**config.mk**
```make
export PLATFORM = ihp-sg13g2
export DESIGN_NAME = fetch_unit
export DESIGN_NICKNAME = d
export VERILOG_FILES = /design/src/rtl/fetch_unit.sv
export SDC_FILE = /design/constraint.sdc
export NUM_CORES = 1
export LEC_CHECK = 0
export BUFFER_PORTS_ARGS = -buffer_cell sg13g2_buf_4
export CORE_MARGIN = 20
export CORE_UTILIZATION = 30
export DETAILED_ROUTE_END_ITERATION = 10
export PLACE_DENSITY_LB_ADDON = 0.12
export SLEW_MARGIN = 10
export SYNTH_ARGS = -nofsm -noshare
export SYNTH_HDL_FRONTEND = slang
export SYNTH_SLANG_ARGS = --single-unit
```
**constraint.sdc**
```tcl
create_clock -name clk_i -period 5.95 [get_ports clk_i]
set_clock_uncertainty 0.15 [all_clocks]
set_input_delay 0.595 -clock clk_i [delete_from_list [all_inputs] [get_ports clk_i]]
set_output_delay 0.595 -clock clk_i [all_outputs]
set_load 0.01 [all_outputs]
```
**src/rtl/fetch_unit.sv**
```systemverilog
// fetch_unit: instruction-fetch stage.
// Holds the PC, runs the imem request/ack handshake, and presents one instruction
// at a time in the IF/ID register. Fetch is not prefetched, so each instruction
// costs one bubble. Resolved branches and jumps from later in the pipe redirect
// the PC and flush the held instruction.
// Build option: define FETCH_EXT_BRANCH_EN to evaluate ble and bltz. Without it,
// only beq and bne can be taken.
//
// state     | meaning
// ----------+-----------------------------------------------------------
// IDLE      | just out of reset, no request yet
// FETCH     | request to imem_addr_o outstanding, waiting for ack
// WAIT_DROP | request abandoned by a redirect, next ack is discarded
// HOLD      | IF/ID register valid, waiting for the decoder to accept
module fetch_unit #(
  parameter logic [31:0] RESET_PC = 32'h0000_0000
) (
  input  logic        clk_i,
  input  logic        rst_i,
  output logic        imem_req_o,
  output logic [31:0] imem_addr_o,
  input  logic        imem_ack_i,
  input  logic [31:0] imem_data_i,
  output logic        instr_valid_o,
  input  logic        instr_ready_i,
  output logic [31:0] instr_o,
  output logic [31:0] pc_plus4_o,
  input  logic        res_valid_i,
  input  logic        res_branch_i,
  input  logic [2:0]  res_branch_type_i,
  input  logic [1:0]  res_jump_i,
  input  logic [31:0] res_rs_i,
  input  logic [31:0] res_rt_i,
  input  logic [31:0] res_pc_plus4_i,
  input  logic [31:0] res_imm_i,
  input  logic [25:0] res_jidx_i,
  output logic        redirect_o
);

  typedef enum logic [1:0] {
    S_IDLE      = 2'd0,
    S_FETCH     = 2'd1,
    S_WAIT_DROP = 2'd2,
    S_HOLD      = 2'd3
  } state_t;

  state_t      state_q, state_d;
  logic [31:0] pc_q, pc_d;
  logic        req_q, req_d;
  logic [31:0] addr_q, addr_d;
  logic        valid_q, valid_d;
  logic [31:0] instr_q, instr_d;
  logic [31:0] pc4_q, pc4_d;
  logic        redirect_q, redirect_d;

  logic        br_taken;
  logic        jump_j;
  logic        jump_r;
  logic        take_redirect;
  logic [31:0] redirect_target;
  logic [31:0] pc_inc;

  // Branch condition evaluation for the resolve bundle.
  always_comb begin
    br_taken = 1'b0;
    case (res_branch_type_i)
      3'b000: br_taken = (res_rs_i == res_rt_i);
      3'b010: br_taken = (res_rs_i != res_rt_i);
`ifdef FETCH_EXT_BRANCH_EN
      3'b001: br_taken = ($signed(res_rs_i) <= $signed(res_rt_i));
      3'b011: br_taken = res_rs_i[31];
`endif
      default: br_taken = 1'b0;
    endcase
  end

  // Redirect decision and target; a jump overrides a simultaneous branch.
  always_comb begin
    jump_j        = (res_jump_i == 2'b01);
    jump_r        = (res_jump_i == 2'b10);
    take_redirect = res_valid_i & (jump_j | jump_r | (res_branch_i & br_taken));
    if (jump_j) begin
      redirect_target = {res_pc_plus4_i[31:28], res_jidx_i, 2'b00};
    end else if (jump_r) begin
      redirect_target = {res_rs_i[31:2], 2'b00};
    end else begin
      redirect_target = res_pc_plus4_i + (res_imm_i << 2);
    end
  end

  // Next-state and next-output computation; redirect has top priority.
  always_comb begin
    pc_inc     = pc_q + 32'd4;
    state_d    = state_q;
    pc_d       = pc_q;
    valid_d    = valid_q;
    instr_d    = instr_q;
    pc4_d      = pc4_q;
    redirect_d = take_redirect;

    case (state_q)
      S_IDLE: begin
        state_d = S_FETCH;
      end
      S_FETCH: begin
        if (imem_ack_i) begin
          instr_d = imem_data_i;
          pc4_d   = pc_inc;
          valid_d = 1'b1;
          pc_d    = pc_inc;
          state_d = S_HOLD;
        end
      end
      S_WAIT_DROP: begin
        if (imem_ack_i) begin
          state_d = S_FETCH;
        end
      end
      S_HOLD: begin
        if (valid_q && instr_ready_i) begin
          valid_d = 1'b0;
          state_d = S_FETCH;
        end
      end
      default: begin
        state_d = S_IDLE;
      end
    endcase

    if (take_redirect) begin
      // An ack landing in the same cycle is for the old path: keep the IF/ID
      // contents untouched and treat the request as finished.
      pc_d    = redirect_target;
      valid_d = 1'b0;
      instr_d = instr_q;
      pc4_d   = pc4_q;
      if ((state_q == S_FETCH || state_q == S_WAIT_DROP) && !imem_ack_i) begin
        state_d = S_WAIT_DROP;
      end else begin
        state_d = S_FETCH;
      end
    end

    req_d  = (state_d == S_FETCH);
    addr_d = pc_d;
  end

  // Single register bank for state, PC and all registered outputs.
  always_ff @(posedge clk_i or negedge rst_i) begin
    if (!rst_i) begin
      state_q    <= S_IDLE;
      pc_q       <= RESET_PC;
      req_q      <= 1'b0;
      addr_q     <= RESET_PC;
      valid_q    <= 1'b0;
      instr_q    <= 32'h0;
      pc4_q      <= 32'h0;
      redirect_q <= 1'b0;
    end else begin
      state_q    <= state_d;
      pc_q       <= pc_d;
      req_q      <= req_d;
      addr_q     <= addr_d;
      valid_q    <= valid_d;
      instr_q    <= instr_d;
      pc4_q      <= pc4_d;
      redirect_q <= redirect_d;
    end
  end

  assign imem_req_o    = req_q;
  assign imem_addr_o   = addr_q;
  assign instr_valid_o = valid_q;
  assign instr_o       = instr_q;
  assign pc_plus4_o    = pc4_q;
  assign redirect_o    = redirect_q;

endmodule

```
== Word-level counts from Yosys, hierarchy flattened ==
Cells that the tools add are included.
Widths: inputs -> output; s select.
Operators by class
  $add $sub $neg: 2
  reduce and logical (&&, ||, !) cells: 12
  equal/unequal tests: 11
  bitwise operators: 5
  mux-type cells: 16
Operator list (number)
  $mux 32: 5
  $add 32x3->32 const B: 1
  $add 32x32->32: 1
  $eq 32x32->1: 1
  $ne 32x32->1: 1
  $mux 2: 5
  $pmux 2 s4: 1
  $eq 2x1->1 const B: 3
  $eq 2x2->1 const B: 3
  $ne 3x3->1 const B: 2
  $reduce_and 3->1: 2
  $pmux 1 s2: 2
  $reduce_bool 2->1: 2
  $eq 3x2->1 const B: 1
  $logic_not 3->1: 1
  $mux 1: 3
  $reduce_bool 3->1: 1
  $and 1x1->1: 2
  $logic_and 1x1->1: 2
  $logic_not 2->1: 1
  $or 1x1->1: 2
  $reduce_and 2->1: 1
  $logic_not 1->1: 1
  $logic_or 1x1->1: 1
  $not 1->1: 1
Word-level totals
  bits of input ports: 197
  output and inout port bits: 99
  register bits after elaboration: 101
  word-level logic and storage cells: 53

== Depth between registers and ports, before layout ==
Gate-level depths: netlist of the first run.
  word-level depth: 7
  depth in mapped cells: 13

== Worst setup path after synthesis of the first run ==
OpenSTA, ideal clock, no wires.
  kind: input port to flip-flop
  from: in res_pc_plus4_i[2]
  to: reg addr_q[31], in the netlist imem_addr_o[31]
  cell stages on the path: 12
  buffers on the path: 2
  data arrival time: 2.089 ns
  slack: 3.573 ns
  required time: 5.662 ns
  path through: a21o_1 > a221oi_1 > o21ai_1 > and3_1 > buf_4 > or4_1 > buf_4 > a21oi_2 > nor4_2 > nor3_1 > mux2_1 > a221oi_1
Between the ends
  longest elaborated chain between the ends: 4
Ends and longest elaborated chain
  start, declared: RTL line 34  | input logic [31:0] res_pc_plus4_i,
  $add 32x32->32: RTL line 87  | redirect_target = res_pc_plus4_i + (res_imm_i << 2);
  $mux 32: RTL line 84  | end else if (jump_r) begin
  $mux 32: RTL line 82  | if (jump_j) begin
  $mux 32: RTL line 130  | if (take_redirect) begin
  end signal, assigned: RTL line 163  | addr_q <= addr_d;
  end, declared: RTL line 50  | logic [31:0] addr_q, addr_d;
No other way between the ends.
A chain may end at the register's enable or synchronous reset.

== Worst setup path in the final report of the first run ==
  from: in res_rs_i[4]
  to: reg pc4_q[22], in the netlist pc_plus4_o[22]
Between the ends
  longest elaborated chain between the ends: 7
Ends and longest elaborated chain
  start, declared: RTL line 32  | input logic [31:0] res_rs_i,
  $ne 32x32->1 or $eq 32x32->1 (tied branches): RTL line 68, 67
  $pmux 1 s2 *: RTL line 66  | case (res_branch_type_i)
  $and 1x1->1 *: RTL line 81  | take_redirect = res_valid_i & (jump_j | jump_r | (res_branch_i & br_taken));
  $or 1x1->1 *: RTL line 81
  $and 1x1->1 *: RTL line 81
  $not 1->1 (no source line) *
  $reduce_and 3->1 (no source line) *
  end signal, assigned: RTL line 166  | pc4_q <= pc4_d;
  end, declared: RTL line 53  | logic [31:0] pc4_q, pc4_d;
Mark *: on every way between the ends. The rest lies on a longest branch, timed or not.

==> results.md, run 1 <==
- Outcome: complete, but fails checks
- Failing checks: max-fanout violations
- P_leak: 1870 nW
- Final nets: 1503
- Reg2Reg Setup Slack: 3.76 ns
- Top cells by area in the synthesized netlist: dfrbpq_1 (34%), xor2_1 (8.1%), mux2_1 (7.0%)
- Vias: 7772
- Die Wd: roughly 260 µm
- Core area: roughly 47000 µm²
- Sequential-to-total area share from yosys stat: 0.342
- DRC viols: 0
- CP Launch Type: primary input
- FF-to-FF path depth: 9
- Most common cell in the netlist: nor2_1
- Initial core utilization: 0.306
- Final Hold Viols: 0
- RR Startpoint: imem_addr_o[2]
- Chip height: between 200 and 300 µm
- CTS tree: done
- Worst path cell trace: buf_4 -> xor2_1 -> nor4_1 -> nand4_1 -> o21ai_1 -> a21oi_1 -> o21ai_1 -> inv_1 -> nor2_2 -> buf_1 -> buf_1 -> buf_1 -> buf_1 -> buf_1 -> nor2_1 -> a21oi_1
- ANT nets after route: 0
- Syn Area/Cell: 14.2 µm²
- Final period util: 0.541
- Number of cell rows: 57
- Synth Instances: 1019
- VDD IR-drop max: 2.08 mV
- Syn Std Cell Area: 14500 µm²
- Aggregate routed wire length: ~43000 µm
- Warnings, synthesis: 1
- Share of cells above drive strength 1: 0.243
- Port bufs: 293
- Final min period: 3.22 ns
- Routability cong.: between 0.5 and 0.6
- DR WL/cell: 32.3 µm
- Yosys cell types: 34
- Reg clk slew, reported paths: approximately 0.03 ns
- Die ar.: approximately 67000 µm²
- Post-CTS resize count: 0
- Worst setup path start: res_rs_i[4]
- Finish-stage setup viols: 0
- Clock Latency Late Sink: 0.30 ns
- Num Clock Sinks: 101
- Max Slew Vio Count: 0
- Drt pass-1 iters: 4
- Dominant synthesized flop cell: dfrbpq_1
- R2r endpoint: imem_addr_o[23]
- Worst setup path end: pc_plus4_o[22]
- HP Class: flop to flop
- Fmax: 310 MHz
- Initial antenna violation count: 0
- CP arrival: about 3.3 ns
- Worst Path Max Fanout: 8
- Worst path max stage delay: 0.33 ns
- Iter 0 DRT Violations: 230
- WS Path Type: primary input to flop
- Clk Tree Root Cell: buf_8
- Top cell type's share of synthesized area: 0.342
- Critical Path End Type: flop
- First-pass GRT wire length: 62000 µm
- RSZ-0062 raised after global routing: no
- Layout fillers: 3007
- PwrDens: 160 nW/µm²
- Well Taps: 0
- H-tree depth: 4
- Syn nets: between 1000 and 1500
- Tightest Pin Transition: 0.408 ns
- # hold bufs at CTS: 0
- Max-fanout violation count: 1
- Hold_ws: 0.156 ns
- Setup bufs post-CTS: 0
- Slew headroom: 0.837
- Max clock buf depth: 2
- Slowest CP cell: o21ai_1
- Reg area: approximately 4900 µm²
- I/O pin count: a little under 300
- Gr usage total: 0.0820
- Post-synth top cells: nor2_1 (107), dfrbpq_1 (101), a21oi_1 (92), nand2_1 (83), xor2_1 (81)
- Antenna fix cells: 0
- Maximum Capacitance Violations: 0
- HPWL Detailed: 36800 µm
- Number of buffers created by CTS: 17
- Leading area contributor after synthesis: dfrbpq_1
- Worst path most repeated cell: buf_1
- Multi-input gate area: 8530 µm²
- Required time worst endpoint: 5.98 ns
- Vias per cell: around 5.9
- Vias in the first global route: approximately 8200
- Fin Setup TNS: 0 ns
- Largest net degree at the start of global routing: 17
- Synth Register Bits: between 100 and 150
- Grt ovf: 0
- Area Growth Syn to Fin: 32.8%
==> metal layers <==
layer   part of all wire  GRT usage  wire [µm]  up-vias
Metal1                 -          -          -     4129
Metal2              0.50      0.188      21400     3565
Metal3              0.49      0.143      20800       74
Metal4            0.0095    0.00115        403        4
Metal5           0.00021          0          9        -
==> cell type report <==
| type | count | area share |
|---|---|---|
| sequential | 101 | 0.257 |
| clock buffer | 17 | 0.0390 |
| timing repair buffer | 357 | 0.245 |
| multi-input combinational | 789 | 0.444 |
| inverter | 40 | 0.0113 |
| clock inverter | 11 | 0.00312 |
==> worst max-delay path, delay by kind of cell <==
family | cells | cell delay (ns)
buffers and inverters | 7 | 1.00
XOR/XNOR | 1 | 0.17
AND/OR/NAND/NOR | 4 | 0.77
AO/OA/AOI/OAI | 4 | 0.69
==> sequential cells by signal (all words and copies together) (netlist names) <==
signal,flops
instr_o,32
state_q,2
imem_req_o,1
pc_plus4_o,32
redirect_o,1
imem_addr_o,32
instr_valid_o,1
==> power breakdown <==
group	internal, mW	switching, mW
Combinational	0.573	0.449
Sequential	1.29	0.149
Clock	0.408	0.211
==> worst min path at each step <==
stage | startpoint | cells after the start | end
after global placement | pc_plus4_o[3] | 2 | pc_plus4_o[3]
after detailed placement | pc_plus4_o[3] | 2 | pc_plus4_o[3]
final | pc_plus4_o[15] | 2 | pc_plus4_o[15]
after CTS | pc_plus4_o[3] | 2 | pc_plus4_o[3]
after global routing | pc_plus4_o[19] | 2 | pc_plus4_o[19]
after floorplan | imem_addr_o[0] | 2 | imem_addr_o[0]
==> layout by cell type, fill, tap and decap left out, types with 43 or more instances in the layout <==
master	n
xnor2_1	62
a21oi_1	92
nand2_1	83
buf_1	64
nor2_1	107
inv_1	51
dfrbpq_1	101
mux2_1	56
nand3_1	43
xor2_1	81
buf_4	293
o21ai_1	76
==> kinds of logic (layout without fill, tap and decap cells) <==
kind of cell | after synthesis | after routing | share of synthesized area
AOI/OAI and AO/OA | 226 | 226 | 0.158
xor gates and xnor gates | 143 | 143 | 0.143
buffers and inverters | 129 | 425 | 0.0691
DFF | 101 | 101 | 0.342
muxes | 56 | 56 | 0.0702
and+or+nand+nor | 364 | 364 | 0.218
==> per-stage QoR <==
stage | power, mW | cells | instance area, µm² | utilization | worst slack [ns]
2_1_floorplan | 1.92 | 1019 | 14500 | - | 3.57
3_3_place_gp | 2.49 | 1287 | 18400 | 0.390 | 2.27
3_5_place_dp | 2.49 | 1287 | 18400 | 0.390 | 2.24
4_1_cts | 3.12 | 1315 | 19200 | 0.407 | 2.56
5_1_grt | 3.25 | 1315 | 19200 | 0.407 | 2.32
6_report | 3.08 | 1315 | 19200 | 0.407 | 2.73
No activity file was read; power rests on OpenSTA's default activity.
==> inputs of run 2 (changes only) <==
clock period = 2.8 ns   (was 5.95 ns; I/O delays follow)
==> results.md, run 2 (synthesized netlist as in run 1, its figures left out) <==
- Vias per cell: 5.84
- CP arrival: 2.40 ns
- Final nets: 1547
- CP Launch Type: primary input
- Post-CTS resize count: 0
- PwrDens: between 300 and 400 nW/µm²
- Iter 0 DRT Violations: approximately 340
- Largest net degree at the start of global routing: 17
- Initial antenna violation count: 0
- Number of buffers created by CTS: 17
- Slew headroom: 0.832
- Reg clk slew, reported paths: 0.03 ns
- Aggregate routed wire length: 43300 µm
- Core area: 47300 µm²
- Final period util: 0.846
- Number of cell rows: 57
- Commonest non-fill, non-tap cell in the layout: buf_4
- Placement Cell Area: 18500 µm²
- WS Path Type: primary input to flop
- Area Growth Syn to Fin: 37.3%
- Well Taps: 0
- Chip height: roughly 260 µm
- DRC viols: 0
- Clock Latency Late Sink: 0.30 ns
- Finish-stage setup viols: 0
- Initial core utilization: 0.306
- HP Class: primary input to flop
- Max Slew Vio Count: 0
- H-tree depth: 4
- Final Hold Viols: 0
- Num Clock Sinks: ~100
- Required time worst endpoint: 2.83 ns
- Vias in the first global route: 8492
- Max-fanout violation count: 1
- DR WL/cell: 31.8 µm
- Overall power: 6.61 mW
- Share of cells above drive strength 1: 0.240
- Final min period: 2.37 ns
- Die ar.: 67400 µm²
- Finished Cell Area: slightly below 20000 µm²
- VDD IR-drop max: 11.3 mV
- Maximum Capacitance Violations: 0
- Max clock buf depth: 2
- Gr usage total: 0.0835
- Layout Utilization: 0.420
- Critical Path End Type: flop
- Outcome: complete, but fails checks
- Drt pass-1 iters: 4
- P_leak: 1850 nW
- Vias: 7939
- Die Wd: 260 µm
- RSZ-0062 raised after global routing: no
- First-pass GRT wire length: 63200 µm
- Placed cell count: about 1300
- Clk Tree Root Cell: buf_8
- Fin Setup TNS: 0 ns
- Port bufs: 293
- Layout fillers: ~2900
- Antenna fix cells: 0
- Commonest non-fill, non-tap cells in the layout: buf_4 (294), nor2_1 (107), dfrbpq_1 (101), a21oi_1 (92), nand2_1 (83)
- Fin cells: 1359
- Failing checks: max-fanout violations
- HPWL Detailed: 37300 µm
- Grt ovf: 0
- Tightest Pin Transition: roughly 0.42 ns
- Routability cong.: between 0.5 and 0.6
- Fmax: 422 MHz
- Worst Path Max Fanout: 8
- ANT nets after route: 0
- CTS tree: done
- I/O pin count: 296
==> run 2: repair_timing <==
action                    4_1_cts  5_1_grt
setup buffers                   0        0
hold endpoints to repair       16       17
hold buffers                   16       17
==> run 2: final timing paths <==
path	slack, ns	depth (start not counted)	from	endpoint
hold reg to reg	0.15	2	pc_plus4_o[17]	pc_plus4_o[17]
hold / removal	0.02	2	imem_data_i[6]	instr_o[6]
max in group asynchronous	1.71	4	rst_i	pc_plus4_o[26]
setup reg to reg	0.61	9	imem_addr_o[2]	imem_addr_o[23]
min in group asynchronous	0.24	2	rst_i	instr_o[7]
setup / recovery	0.43	13	res_rs_i[12]	instr_o[24]
==> run 2: layer usage <==
layer   routed length (µm)  GRT usage  up-vias
Metal1                   -          -     4208
Metal2               21900      0.192     3652
Metal3               20800      0.145       79
Metal4                 552    0.00128        0
Metal5                   0          0        -
==> run 2: where the power goes <==
part	switching (mW)	internal [mW]
clock	0.449	0.867
sequential	0.321	2.75
combinational	0.964	1.26
==> run 2: worst max-delay path: stages <==
cell and delay, ns:
buf_4 0.06, xor2_1 0.10, nor4_1 0.21, nand4_1 0.29
o21ai_1 0.15, a21oi_1 0.13, o21ai_1 0.16, inv_1 0.12
nor2_2 0.20, buf_8 0.13, buf_1 0.17, buf_2 0.20
mux2_1 0.19
==> run 2: through the flow <==
stage          setup WS (ns)  hold WS (ns)
2_1_floorplan          0.738         0.134
3_3_place_gp           0.308         0.147
3_5_place_dp           0.114         0.146
4_1_cts                0.448       0.00837
5_1_grt                0.146       0.00304
6_report               0.432        0.0245
==> run 2: cell type report <==
type,instances,area (µm²),share of cell area
inverters,40,218,0.0110
clock buffers,17,749,0.0377
clock inverters,11,59.9,0.00301
repair buffers,401,5370,0.270
flip-flops and latches,101,4950,0.249
multi-input cells,789,8530,0.429
==> inputs of run 3 (changes only) <==
ABC_AREA = 1   (was not set)
clock period = 2 ns   (was 2.8 ns; I/O delays follow)
==> results.md, run 3 <==
- Outcome: complete, but fails checks
- Failing checks: max-fanout violations, negative setup slack
- Reg clk slew, reported paths: 0.03 ns
- Placed cell count: approximately 1300
- Routability cong.: ~0.62
- Worst path max stage delay: roughly 0.19 ns
- P_leak: 1290 nW
- CP arrival: 2.68 ns
- Iter 0 DRT Violations: 287
- Vias in the first global route: between 7000 and 8000
- Warnings, synthesis: 1
- Slowest CP cell: dfrbpq_2
- Required time worst endpoint: 2.03 ns
- Vias: 7299
- Tightest Pin Transition: 0.236 ns
- Layout Utilization: 0.534
- Grt ovf: 0
- Largest net degree at the start of global routing: 17
- Number of cell rows: 51
- Top cell type's share of synthesized area: 0.421
- CTS tree: done
- Worst path bufs/invs: 4
- I/O pin count: 296
- Clock Latency Late Sink: 0.30 ns
- RR Startpoint: imem_addr_o[2]
- Max clock buf depth: 2
- Well Taps: 0
- Syn Area/Cell: ~14 µm²
- Setup ws final: -0.650 ns
- Final period util: 1.33
- First-pass GRT wire length: 57300 µm
- Die Wd: ~240 µm
- Reg2Reg Setup Slack: -0.65 ns
- Aggregate routed wire length: between 30000 and 40000 µm
- ANT nets after route: 0
- Synth Instances: around 850
- Initial antenna violation count: 0
- Fmax: about 380 MHz
- Placement Setup Slack: -0.702 ns
- Slew headroom: 0.906
- Commonest non-fill, non-tap cell in the layout: buf_4
- Sequential-to-total area share from yosys stat: 0.421
- Fin cells: about 1400
- Top cells by area in the synthesized netlist: dfrbpq_1 (42%), nand2_1 (8.6%), mux2_1 (5.1%)
- Main combinational cell family by area after synthesis: simple AND/OR/NAND/NOR gates
- Chip height: 238 µm
- Fraction of the mapped netlist area in compound gates: 0.134
- Num Clock Sinks: 101
- Syn nets: 1048
- Number of buffers created by CTS: 17
- Dominant synthesized flop cell: dfrbpq_1
- Gr usage total: 0.0902
- Antenna fix cells: 0
- Area Growth Syn to Fin: 73.1%
- Max Slew Vio Count: 0
- R2r endpoint: pc_plus4_o[31]
- Drt pass-1 iters: 4
- Worst path most repeated cell: nand2_2
- Most common cell in the netlist: nand2_1
- Clk Tree Root Cell: buf_8
- Core area: ~38000 µm²
- FF-to-FF path depth: 34
- Finish-stage setup viols: 23
- Largest delay share family, worst path: simple AND/OR/NAND/NOR gates
- H-tree depth: 4
- CP Launch Type: flop
- Leading area contributor after synthesis: dfrbpq_1
- RSZ-0062 raised after global routing: yes
- Final min period: 2.65 ns
- Commonest non-fill, non-tap cells in the layout: buf_4 (296), buf_1 (204), nand2_1 (111), inv_1 (108), dfrbpq_1 (99)
- Worst hold start: instr_ready_i
- Hold-critical path depth: 4
- Maximum Capacitance Violations: 0
- Vias per cell: 5.09
- Initial core utilization: 0.309
- Max-fanout violation count: 1
- HPWL Detailed: 32700 µm
- DR WL/cell: 27.2 µm
- Syn Std Cell Area: 11800 µm²
- Synth Register Bits: 101
- VDD IR-drop max: 10.3 mV
- DRC viols: 0
- Post-synth top cells: nand2_1 (140), inv_1 (104), dfrbpq_1 (101), nor2_1 (65), o21ai_1 (65)
- Critical Path End Type: flop
- Yosys cell types: 30
- Xor and xnor area share after synthesis: 0.0617
- WS Path Type: flop to flop
- PwrDens: 489 nW/µm²
- HP Class: primary input to flop
- Mux cell area share after synthesis: 0.0509
- Simple-Gate Fraction of Synth Area: 0.261
- Hold EP: instr_valid_o
- Final nets: 1623
- Die ar.: about 57000 µm²
- Port bufs: between 200 and 300
- Worst Path Max Fanout: 2
- Final Hold Viols: 0
- Share of cells above drive strength 1: 0.324
==> run 3: cell count changes after synthesis, moves of 18 or more <==
| cell | before | now |
|---|---|---|
| nand3_1 | 43 | 61 |
| xor2_1 | 81 | 32 |
| buf_2 | 25 | 1 |
| a21oi_1 | 92 | 58 |
| xnor2_1 | 62 | 18 |
| a221oi_1 | 22 | 3 |
| inv_1 | 40 | 104 |
| mux2_1 | 56 | 33 |
| nand2_1 | 83 | 140 |
| nor2_1 | 107 | 65 |
| buf_1 | 54 | 29 |
==> run 3: worst max path at each step <==
stage	startpoint	slack, ns	cells after the start	endpoint
floorplan	imem_addr_o[2]	-0.70	35	imem_addr_o[31]
global placement	imem_addr_o[2]	-0.66	35	imem_addr_o[31]
detailed placement	res_imm_i[1]	-0.70	33	imem_addr_o[31]
CTS	imem_addr_o[2]	-0.67	34	imem_addr_o[30]
global route	imem_addr_o[2]	-0.93	35	imem_addr_o[31]
finish	imem_addr_o[2]	-0.65	34	pc_plus4_o[31]
==> run 3: layout make-up <==
| type | count | area [µm²] |
|---|---|---|
| fill | 2224 | 17800 |
| clock buffer | 17 | 749 |
| multi-input combinational | 611 | 6240 |
| sequential | 101 | 4950 |
| clock inverter | 11 | 59.9 |
| timing repair buffer | 587 | 7730 |
| inverter | 108 | 630 |
==> run 3: metrics by stage <==
stage          setup TNS [ns]  total power [mW]  instance area, µm²  hold slack [ns]
3_3_place_gp           -29.42              7.78               17500            0.130
2_1_floorplan           -7.41              5.67               11800            0.140
6_report                -8.78              9.95               20400           0.0480
3_5_place_dp           -34.35              7.79               17500            0.137
4_1_cts                 -8.68              9.76               19400           0.0335
5_1_grt                -17.75              10.5               20400           0.0358
==> run 3: worst register-to-register path, delay by kind of cell (launching register included) <==
kind            cells  stage delay [ns]
buf+inv             4             0.12
xor+xnor            1             0.10
flops               1             0.19
simple gates       28             1.87
compound gates      1             0.08
==> run 3: cell families (layout without fill, tap and decap cells) <==
family / count (synthesis) / after routing
AOI/OAI and AO/OA: 162 / 162
xor gates and xnor gates: 50 / 50
buffers and inverters: 139 / 723
DFF: 101 / 101
muxes: 33 / 33
and+or+nand+nor: 366 / 366
==> run 3: per-layer routing <==
layer	vias to the layer above	track usage	wire length, µm
Metal1	4034	-	-
Metal2	3216	0.197	18800
Metal3	49	0.165	19800
Metal4	0	0.000991	318
Metal5	-	0	0
==> run 3: repair_timing <==
item | in CTS | in global routing
endpoints found under the hold margin | 37 | 0
pin swaps | 17 | 42
setup buffers | 49 | 45
setup endpoints to repair | 48 | 101
hold buffers | 36 | 0
gates resized for setup | 34 | 103
==> run 3: report_power, final <==
| part | total [mW] | internal (mW) | switching, mW |
|---|---|---|---|
| clock network | 1.83 | 1.21 | 0.618 |
| logic | 3.72 | 2.18 | 1.53 |
| registers | 4.40 | 4.01 | 0.389 |
| total | 9.95 | 7.41 | 2.54 |
